`config.mk`:
```
export PLATFORM = asap7
export DESIGN_NAME = uart_receiver
export DESIGN_NICKNAME = d
export VERILOG_FILES = /design/src/rtl/uart_receiver.sv
export SDC_FILE = /design/constraint.sdc
export NUM_CORES = 1
export LEC_CHECK = 0
export ABC_AREA = 1
export BUFFER_PORTS_ARGS = -buffer_cell BUFx2_ASAP7_75t_R
export CORE_UTILIZATION = 45
export CORNER = TC
export CTS_BUF_LIST = BUFx16f_ASAP7_75t_R
export DETAILED_ROUTE_END_ITERATION = 10
export RECOVER_POWER = 50
export SYNTH_ARGS = -nofsm -noshare
export SYNTH_HDL_FRONTEND = slang
export SYNTH_SLANG_ARGS = --single-unit
```
`constraint.sdc`:
```
# times in ps, capacitances in fF
create_clock -name clk -period 710 [get_ports clk]
set_input_delay 106.5 -clock clk [delete_from_list [all_inputs] [get_ports clk]]
set_output_delay 106.5 -clock clk [all_outputs]
set_load 1 [all_outputs]
```
`src/rtl/uart_receiver.sv`:
```
// 8N1 UART receive stage: two-flop synchroniser, centre-of-bit sampling, one-cycle
// valid/framing-error strobes and break suppression after a bad stop bit.
module uart_receiver #(
    parameter int unsigned CLKS_PER_BIT = 10417
) (
    input  logic       clk,
    input  logic       rst,
    input  logic       RxD,
    output logic [7:0] rx_data,
    output logic       rx_valid,
    output logic       frame_err,
    output logic       busy
);

    localparam int unsigned HALF_BIT = CLKS_PER_BIT / 2;
    localparam int unsigned CNT_W    = $clog2(CLKS_PER_BIT);
    localparam logic [CNT_W-1:0] CNT_LAST = CNT_W'(CLKS_PER_BIT - 1);
    localparam logic [CNT_W-1:0] CNT_HALF = CNT_W'(HALF_BIT - 1);

    typedef enum logic [2:0] {
        StIdle,
        StStart,
        StData,
        StStop,
        StWaitHigh
    } state_e;

    state_e           r_state;
    state_e           w_state_next;
    logic             r_rx_meta;
    logic             r_rx_s;
    logic [CNT_W-1:0] r_cnt;
    logic [2:0]       r_bit_idx;
    logic [7:0]       r_shift;
    logic [7:0]       r_rx_data;
    logic             r_rx_valid;
    logic             r_frame_err;

    logic             w_at_last;
    logic             w_shift_en;
    logic             w_good;
    logic             w_bad;

    assign w_at_last = (r_cnt == CNT_LAST);

    always_comb begin
        w_state_next = r_state;
        w_shift_en   = 1'b0;
        w_good       = 1'b0;
        w_bad        = 1'b0;
        unique case (r_state)
            StIdle: begin
                if (!r_rx_s) w_state_next = StStart;
            end
            StStart: begin
                // A start bit that is high again at its centre was only a glitch.
                if (r_cnt == CNT_HALF) w_state_next = r_rx_s ? StIdle : StData;
            end
            StData: begin
                if (w_at_last) begin
                    w_shift_en = 1'b1;
                    if (r_bit_idx == 3'd7) w_state_next = StStop;
                end
            end
            StStop: begin
                if (w_at_last) begin
                    w_good       = r_rx_s;
                    w_bad        = !r_rx_s;
                    w_state_next = r_rx_s ? StIdle : StWaitHigh;
                end
            end
            StWaitHigh: begin
                if (r_rx_s) w_state_next = StIdle;
            end
            default: w_state_next = StIdle;
        endcase
    end

    always_ff @(posedge clk) begin
        if (rst) begin
            r_state     <= StIdle;
            r_rx_meta   <= 1'b1;
            r_rx_s      <= 1'b1;
            r_cnt       <= '0;
            r_bit_idx   <= 3'd0;
            r_shift     <= 8'h00;
            r_rx_data   <= 8'h00;
            r_rx_valid  <= 1'b0;
            r_frame_err <= 1'b0;
        end else begin
            r_rx_meta   <= RxD;
            r_rx_s      <= r_rx_meta;
            r_state     <= w_state_next;
            r_rx_valid  <= w_good;
            r_frame_err <= w_bad;

            // Counter restarts on every state entry and at each data-bit boundary.
            if (w_state_next != r_state || w_shift_en) begin
                r_cnt <= '0;
            end else if (r_state == StStart || r_state == StData || r_state == StStop) begin
                r_cnt <= r_cnt + CNT_W'(1);
            end

            if (r_state == StStart && w_state_next == StData) begin
                r_bit_idx <= 3'd0;
            end else if (w_shift_en) begin
                r_bit_idx <= r_bit_idx + 3'd1;
            end

            if (w_shift_en) r_shift[r_bit_idx] <= r_rx_s;
            if (w_good)     r_rx_data <= r_shift;
        end
    end

    assign rx_data   = r_rx_data;
    assign rx_valid  = r_rx_valid;
    assign frame_err = r_frame_err;
    assign busy      = (r_state != StIdle);

endmodule
```
==> results of run 1 <==
where the power goes:
| group | internal [mW] | total (mW) | switching, mW |
|---|---|---|---|
| logic | 0.00253 | 0.00781 | 0.00526 |
| clock network | 0.0681 | 0.0963 | 0.0282 |
| registers | 0.0678 | 0.0684 | 0.000549 |
| total | 0.138 | 0.172 | 0.0340 |
layout make-up:
| class | instances | area [um2] |
|---|---|---|
| fill | 406 | 37.7 |
| multi-input combinational | 170 | 19.4 |
| sequential | 40 | 11.7 |
| clock buffer | 7 | 2.25 |
| inverter | 41 | 2.03 |
| tap | 64 | 1.87 |
| timing repair buffer | 14 | 1.04 |
| clock inverter | 1 | 0.0583 |
synthesized netlist by cell type (all sizes together):
library cell,count
OR3,1
AND3,11
AND2,8
XOR2,6
AO21,3
OR4,4
OAI21,10
AOI21,15
NAND3,6
AND5,1
OA21,10
NAND2,34
BUF,12
XNOR2,1
INV,41
AND4,5
DFFHQN,40
OA211,9
NOR3,10
NOR2,33
OR2,3
flip-flops by register name, summed over array words and instances, names as in the netlist:
register,cells
r_state,3
rx_valid,1
frame_err,1
r_shift,8
rx_data,8
r_bit_idx,3
r_rx_meta,1
r_cnt,14
r_rx_s,1
path summary, 6_finish.rpt:
kind	start	end	slack (ps)
setup / recovery	r_cnt[6]	r_cnt[11]	349
hold / removal	r_rx_meta	r_rx_s	46
setup reg to reg	r_cnt[6]	r_cnt[11]	349
hold reg to reg	r_rx_meta	r_rx_s	46
routing by layer:
layer	vias to the layer above	share of wire, %	wire (um)
M6	0	0	0
M7	-	0	0
M2	1044	49	240
M4	13	4.3	21
M1	854	-	-
M5	0	2.3	11
M3	33	44	214
worst max-delay path, stage by stage (launching register included):
cell and delay [ps]:
DFFHQNx1 91, INVx8 17, NOR2x1 17, NAND2x2 18, NOR2x2 15, NAND3x1 47
NOR3x2 34, NOR3x1 18, OAI21x1 12, BUFx3 46, AOI21x1 23
through the flow:
step	hold slack (ps)	setup WS, ps	cells	instance area (um2)	utilization [%]
after detailed placement	46.4	336	329	36.2	47.6
after CTS	46.5	371	337	38.5	50.7
after global routing	46.8	330	337	38.3	50.4
final	45.8	349	337	38.3	50.4
after floorplan	45.7	410	263	35.1	-
after global placement	46.1	341	329	36.2	47.6
logic make-up after synthesis:
kind of cell / count (synthesis) / share of synthesized area [%]
flops: 40 / 33.2
simple gates: 116 / 37.8
compound gates: 47 / 15.0
buf+inv: 53 / 10.8
xor+xnor: 7 / 3.20
==> summary.txt, run 1 <==
Cells and area
  – Diode count: 0
  – Synth-to-layout area growth: 9.22%
  – Commonest non-fill, non-tap cells in the layout: 40 x DFFHQNx1, 31 x INVx1, 29 x NAND2x1
  – Leading cell type in the layout, fill and taps excluded: DFFHQNx1
  – Share of post-route cells with drive strength above 1: 35.2%
  – Final net count: 275

Die
  – Die width: 10.8 um
  – Cell Rows: 32
  – Starting Density: 46.2%
  – Die area: 117 um2
  – Ports: 14
  – Core area: 76.0 um2
  – Height of the chip: 10.8 um

Clock network
  – CTS tree: done
  – CTS max path bufs: 2
  – Post-CTS setup buffers: 0
  – Clock-pin slew on the worst setup and hold paths: 12 ps
  – CTS resizes: 0
  – Root Buffer: BUFx16f
  – H-tree levels: 2
  – Clock Sinks: 40
  – Clk Latency, worst-skew pair: 41 ps
  – CTS Hold Bufs: 0
  – Inserted Clock Buffers: 5

Logic synthesis
  – Post-Syn Area per Cell: 0.133 um2
  – Cell variety after synth: 34
  – Gate Count Post-Synth: 263
  – Post-synth net total: 266
  – Synth area leaders: DFFHQNx1 33%, NAND2x1 7.2%, NOR2x2 5.4%
  – Yosys warns: 1
  – #FFs+latches synth: 40
  – Mapped Area: 35.1 um2
  – Yosys top cell area share: 33.2%
  – Cell accounting for the most synthesized area: DFFHQNx1
  – Register area share after synthesis: 33.2%

STA
  – Slew headroom: 46.9%
  – Tcrit/Tclk final: 50.8%
  – Count of pins over their slew limit: 0
  – Final Hold Vio Count: 0
  – Fmax: 2.77 GHz
  – Clock skew: 3.06 ps
  – TNS Setup: 0 ps
  – Post-route minimum period: 361 ps
  – Tightest Pin Transition: 170 ps
  – RSZ-0062 raised after global routing: no
  – Final setup fails: 0

Global routing
  – GRT M3 Usage: 9.31%
  – Grt total ovfl: 0
  – Pin count of the biggest net entering global routing: 22
  – M4 usage: 1.71%
  – First-pass GRT wire length: 844 um
  – Number of global-route vias before repair: 1848
  – Gr usage total: 5.37%
  – Grt M2 use: 13.7%
  – Global route hottest layer: M2

Route
  – Routed Antenna Nets: 0
  – First DRT Iteration DRCs: 35
  – WL/cell: 1.45 um
  – Vias/cell: 5.77
  – Residual DRC count: 0
  – Wirelength, routed: 487 um
  – Via count: 1944
  – Drt first pass iters: 3

Status
  – Status: complete, no violations

Setup path
  – Worst-path maximum fanout: 14
  – Kind of critical path: flip-flop to flip-flop
  – R2R depth: 10
  – Critical Path AT: 386 ps
  – Worst Path Required: 735 ps
  – Crit path launch type: flip-flop
  – Nature of the critical path endpoint: flip-flop

Place
  – Port bufs: 13
  – Placer congestion estimate: 0.541
  – Hpwl dp: 378 um

Pwr
  – Peak supply drop: 0.00206 V
  – Pleak: 35.1 nW
  – Pwr Total: 0.172 mW
  – Pwr dens: 4500 nW/um2

Min path
  – HP Class: flip-flop to flip-flop
  – Min-Delay Path Depth: 1

Job
  – MaxCap Viol Count: 0
Power figures use the tool's default switching activity.
==> inputs of run 2 (changes only) <==
Clock period 710 ps to 350 ps, I/O delays scaled along.
==> summary.txt, run 2 (synthesis results as in run 1) <==
Pwr
  – Switching power total: 0.0681 mW (+100%)
  – Pwr Total: 0.313 mW (+81%)
  – Sw frac: 21.8% (+2.1 points)
  – Peak supply drop: 0.00358 V (+74%)
  – Combinational share of power: 5.6% (+1.1 points)
  – Seq pwr share: 44.3% (+4.7 points)
  – Clock network power share: 50.2% (-5.6 points)
  – P_int: 0.244 mW (+77%)
  – Pleak: 35.8 nW (+2.0%)
  – Pwr dens: 8080 nW/um2 (+80%)

STA
  – Slew headroom: 73.0% (+26 points)
  – Clock skew: 2.86 ps (-0.195 ps)
  – RSZ-0062 raised after global routing: no
  – Fmax: 3.23 GHz (+17%)
  – Tcrit/Tclk final: 88.5% (+38 points)
  – Post-route minimum period: 310 ps (-51.3 ps)
  – Count of pins over their slew limit: 0 (unchanged)
  – Tightest Pin Transition: 86.3 ps (-83.6 ps)
  – Final setup fails: 0 (unchanged)
  – TNS Setup: 0 ps (unchanged)
  – Final Hold Vio Count: 0 (unchanged)
  – Final worst slack: 40.4 ps (-309 ps)

Route
  – Drt first pass iters: 2 (-1)
  – Residual DRC count: 0 (unchanged)
  – WL/cell: 1.38 um (-4.4%)
  – Vias/cell: 5.81 (+0.64%)
  – First DRT Iteration DRCs: 51 (+46%)
  – Via count: 1997 (+2.7%)
  – Wirelength, routed: 475 um (-2.5%)
  – Routed Antenna Nets: 0 (unchanged)

Setup path
  – Kind of critical path: flip-flop to flip-flop
  – Worst Path Required: 376 ps (-359 ps)
  – Delay-heaviest family, CP: simple AND/OR/NAND/NOR gates
  – Critical Path AT: 335 ps (-50 ps)
  – Most used cell, CP: NOR3x1
  – Worst-path maximum fanout: 14 (unchanged)
  – CP max-delay cell: DFFHQNx1
  – Nature of the critical path endpoint: flip-flop
  – CP Cell Sequence: INVx1, NOR2x1, NAND2x2, NOR2x2, NAND3x2, NOR3x2, NOR3x1, OAI21x1, BUFx6f, NOR3x1
  – Worst path bufs/invs: 2 (unchanged)
  – Crit path launch type: flip-flop
  – Largest stage delay, worst path: 60 ps (-31 ps)

Place
  – Post-Place Cells: 337 (+2.4%)
  – Placer congestion estimate: 0.533 (-1.5%)
  – Hpwl dp: 370 um (-2.1%)
  – Placement Setup Slack: 40.7 ps (-295 ps)
  – Port bufs: 13 (unchanged)

Clock network
  – Post-CTS setup buffers: 0 (unchanged)
  – Clock Sinks: 40 (unchanged)
  – CTS max path bufs: 2 (unchanged)
  – Clk Latency, worst-skew pair: 41 ps (about the same)
  – CTS resizes: 0 (unchanged)
  – Root Buffer: BUFx16f
  – CTS Hold Bufs: 0 (unchanged)
  – CTS tree: done
  – Clock-pin slew on the worst setup and hold paths: 11 ps (-2 ps)
  – H-tree levels: 2 (unchanged)
  – Inserted Clock Buffers: 5 (unchanged)

Cells and area
  – Area of the multi-input gates: 19.6 um2 (+0.97%)
  – Largest Register: r_cnt
  – Commonest non-fill, non-tap cells in the layout: 40 x DFFHQNx1, 32 x INVx1, 29 x NAND2x1
  – Share of post-route cells with drive strength above 1: 37.1% (+2.0 points)
  – Max reg flops: 14 (unchanged)
  – Synth-to-layout area growth: 10.2%
  – Finished Layout Cells: 344 (+2.1%)
  – Area occupied by registers: 11.7 um2 (unchanged)
  – Core Util, Final: 50.9% (+0.46 points)
  – Number of fill cells: 393 (-3.2%)
  – Final net count: 283 (+2.9%)
  – Leading cell type in the layout, fill and taps excluded: DFFHQNx1
  – Diode count: 0 (unchanged)

Die
  – Ports: 14 (unchanged)
  – Die area: 117 um2 (unchanged)
  – Core area: 76.0 um2 (unchanged)
  – Starting Density: 46.2% (unchanged)
  – Die width: 10.8 um (unchanged)
  – Height of the chip: 10.8 um (unchanged)
  – Cell Rows: 32 (unchanged)

Global routing
  – Gr usage total: 5.27% (-0.096 points)
  – Grt total ovfl: 0 (unchanged)
  – Number of global-route vias before repair: 1864 (+0.87%)
  – Pin count of the biggest net entering global routing: 21 (-4.5%)
  – First-pass GRT wire length: 819 um (-3.0%)

Status
  – Status: complete, no violations

Min path
  – HP Class: input port to flip-flop

Job
  – MaxCap Viol Count: 0 (unchanged)
[run 2: stage by stage]
step,instance area (um2),hold slack (ps)
3_5_place_dp,37.0,46.3
5_1_grt,38.7,34.8
2_1_floorplan,35.1,45.7
3_3_place_gp,37.0,45.9
6_report,38.7,35.7
4_1_cts,38.7,34.8
[run 2: worst paths after layout]
path | start | to | slack (ps) | cells after the start
min | RxD | r_rx_meta | 36 | 2
max | r_cnt[10] | r_cnt[8] | 40 | 10
max reg2reg | r_cnt[10] | r_cnt[8] | 40 | 10
min reg2reg | r_rx_meta | r_rx_s | 46 | 1
[run 2: metal layers]
layer	track usage (%)	wire (um)
M7	0	0
M6	0	0
M4	1.84	20
M3	8.64	199
M2	13.8	242
M5	1.77	12
[run 2: area by class of cell]
| type | count | share of cell area, % |
|---|---|---|
| multi-input combinational | 170 | 50.8 |
| sequential | 40 | 30.1 |
| inverter | 41 | 5.20 |
| tap | 64 | 4.82 |
| timing repair buffer | 22 | 4.56 |
| clock buffer | 5 | 4.14 |
| clock inverter | 2 | 0.377 |
[run 2: power groups by stage]
stage	clock network (mW)	registers [mW]	logic [mW]
after detailed placement	0	0.142	0.0176
after floorplan	0	0.142	0.0165
final	0.157	0.138	0.0173
after CTS	0.159	0.139	0.0176
after global routing	0.163	0.138	0.0182
after global placement	0	0.142	0.0176
==> inputs of run 3 (changes only) <==
Settings changed: CELL_PAD_IN_SITES_DETAIL_PLACEMENT from default to 0, CELL_PAD_IN_SITES_GLOBAL_PLACEMENT from default to 1, PLACE_DENSITY_LB_ADDON from default to 0.1.
==> summary.txt, run 3 (synthesis results as in run 1) <==
Place
  – Port bufs: 13 (unchanged)
  – Placer congestion estimate: 0.529 (-0.71%)
  – Placement Setup Slack: 37.3 ps (-3.33 ps)
  – Hpwl dp: 385 um (+4.1%)

Route
  – Routed Antenna Nets: 0 (unchanged)
  – WL/cell: 1.43 um (+3.7%)
  – Residual DRC count: 0 (unchanged)
  – Drt first pass iters: 2 (unchanged)
  – First DRT Iteration DRCs: 13 (-75%)
  – Wirelength, routed: 491 um (+3.4%)
  – Via count: 1973 (-1.2%)
  – Vias/cell: 5.75 (-0.91%)

Setup path
  – Largest stage delay, worst path: 60 ps (about the same)
  – CP Cell Sequence: INVx1, NOR2x1, NAND2x2, NOR2x1, NAND3x2, NOR3x2, NOR3x1, OAI21x1, BUFx6f, NOR3x1
  – Worst path bufs/invs: 2 (unchanged)
  – Nature of the critical path endpoint: flip-flop
  – CP max-delay cell: DFFHQNx1
  – Kind of critical path: flip-flop to flip-flop
  – Worst-path maximum fanout: 14 (unchanged)
  – CP Depth: 10 (unchanged)
  – Crit path launch type: flip-flop
  – Critical Path AT: 344 ps (+8 ps)
  – Delay-heaviest family, CP: simple AND/OR/NAND/NOR gates
  – Worst Path Required: 375 ps (about the same)
  – R2R depth: 10 (unchanged)

Cells and area
  – Leading cell type in the layout, fill and taps excluded: DFFHQNx1
  – Diode count: 0 (unchanged)
  – Max reg flops: 14 (unchanged)
  – Commonest non-fill, non-tap cells in the layout: 40 x DFFHQNx1, 32 x INVx1, 29 x NAND2x1
  – Final net count: 282 (-0.35%)
  – Share of post-route cells with drive strength above 1: 36.6% (-0.58 points)
  – Largest Register: r_cnt
  – Number of fill cells: 412 (+4.8%)
  – Synth-to-layout area growth: 9.80%

Die
  – Die area: 117 um2 (unchanged)
  – Height of the chip: 10.8 um (unchanged)
  – Cell Rows: 32 (unchanged)
  – Starting Density: 46.2% (unchanged)
  – Ports: 14 (unchanged)
  – Die width: 10.8 um (unchanged)
  – Core area: 76.0 um2 (unchanged)

STA
  – Count of pins over their slew limit: 0 (unchanged)
  – Clock skew: 2.69 ps (-0.176 ps)
  – Fmax: 3.14 GHz (-2.8%)
  – Final Hold Vio Count: 0 (unchanged)
  – Tightest Pin Transition: 86.1 ps (-0.180 ps)
  – Slew headroom: 73.1% (about the same)
  – Final setup fails: 0 (unchanged)
  – Post-route minimum period: 318 ps (+8.86 ps)
  – Final worst slack: 31.5 ps (-8.86 ps)
  – WHS: 35.1 ps (-0.558 ps)
  – TNS Setup: 0 ps (unchanged)
  – Tcrit/Tclk final: 91.0% (+2.5 points)
  – RSZ-0062 raised after global routing: no

Pwr
  – Switching power total: 0.0685 mW (+0.59%)
  – P_int: 0.244 mW (about the same)
  – Seq pwr share: 44.2% (about the same)
  – Sw frac: 21.9% (+0.10 points)
  – Pleak: 35.6 nW (-0.67%)
  – Peak supply drop: 0.00349 V (-2.5%)
  – Pwr dens: 8120 nW/um2 (+0.50%)
  – Clock network power share: 50.2% (about the same)
  – Combinational share of power: 5.6% (about the same)

Clock network
  – Root Buffer: BUFx16f
  – CTS Hold Bufs: 0 (unchanged)
  – Clk Latency, worst-skew pair: 41 ps (about the same)
  – Post-CTS setup buffers: 0 (unchanged)
  – Clock Sinks: 40 (unchanged)
  – Inserted Clock Buffers: 5 (unchanged)
  – Clock-pin slew on the worst setup and hold paths: 12 ps (about the same)
  – CTS tree: done
  – CTS resizes: 0 (unchanged)
  – H-tree levels: 2 (unchanged)
  – CTS max path bufs: 2 (unchanged)

Global routing
  – Gr usage total: 5.49% (+0.22 points)
  – Pin count of the biggest net entering global routing: 21 (unchanged)
  – Number of global-route vias before repair: 1894 (+1.6%)
  – First-pass GRT wire length: 848 um (+3.5%)
  – Grt total ovfl: 0 (unchanged)

Min path
  – HP Class: input port to flip-flop
  – Min-Delay Path Depth: 2 (unchanged)

Status
  – Status: complete, no violations

Job
  – MaxCap Viol Count: 0 (unchanged)
-- run 3: changes by cell type in the layout (fill, tap and decap cells not counted), sizes merged --
cell	previous run	this run
BUF	27	26
-- run 3: path summary, 6_finish.rpt --
check                                from        end  slack, ps
worst max register to register  r_cnt[10]   r_cnt[8]         32
worst min-delay path                  RxD  r_rx_meta         35
worst min register to register  r_rx_meta     r_rx_s         47
worst max-delay path            r_cnt[10]   r_cnt[8]         32
-- run 3: layout make-up --
class / instances / area (um2) / area share [%]
multi-input combinational: 170 / 19.6 / 50.8
clock inverter: 2 / 0.146 / 0.378
timing repair buffer: 21 / 1.68 / 4.35
inverter: 41 / 2.01 / 5.22
tap: 64 / 1.87 / 4.84
clock buffer: 5 / 1.60 / 4.16
sequential: 40 / 11.7 / 30.3
-- run 3: power groups by stage --
| stage | combinational (mW) | clock (mW) | sequential (mW) |
|---|---|---|---|
| floorplan | 0.0165 | 0 | 0.142 |
| global placement | 0.0177 | 0 | 0.142 |
| detailed placement | 0.0177 | 0 | 0.142 |
| CTS | 0.0177 | 0.159 | 0.138 |
| global route | 0.0183 | 0.163 | 0.138 |
| finish | 0.0174 | 0.157 | 0.138 |
-- run 3: metal layers --
layer | part of all wire, % | wire [um] | GRT usage, %
M7 | 0 | 0 | 0
M6 | 0 | 0 | 0
M5 | 2.2 | 11 | 1.77
M4 | 5.1 | 25 | 1.77
M3 | 42 | 205 | 9.23
M2 | 51 | 249 | 14.3
-- run 3: through the flow --
| step | util [%] | cell area [um2] | total power, mW | std cells |
|---|---|---|---|---|
| finish | 50.7 | 38.5 | 0.313 | 343 |
| global route | 50.7 | 38.5 | 0.320 | 343 |
| CTS | 50.8 | 38.7 | 0.316 | 343 |
| detailed placement | 48.5 | 36.9 | 0.159 | 336 |
| global placement | 48.5 | 36.9 | 0.159 | 336 |
| floorplan | - | 35.1 | 0.158 | 263 |
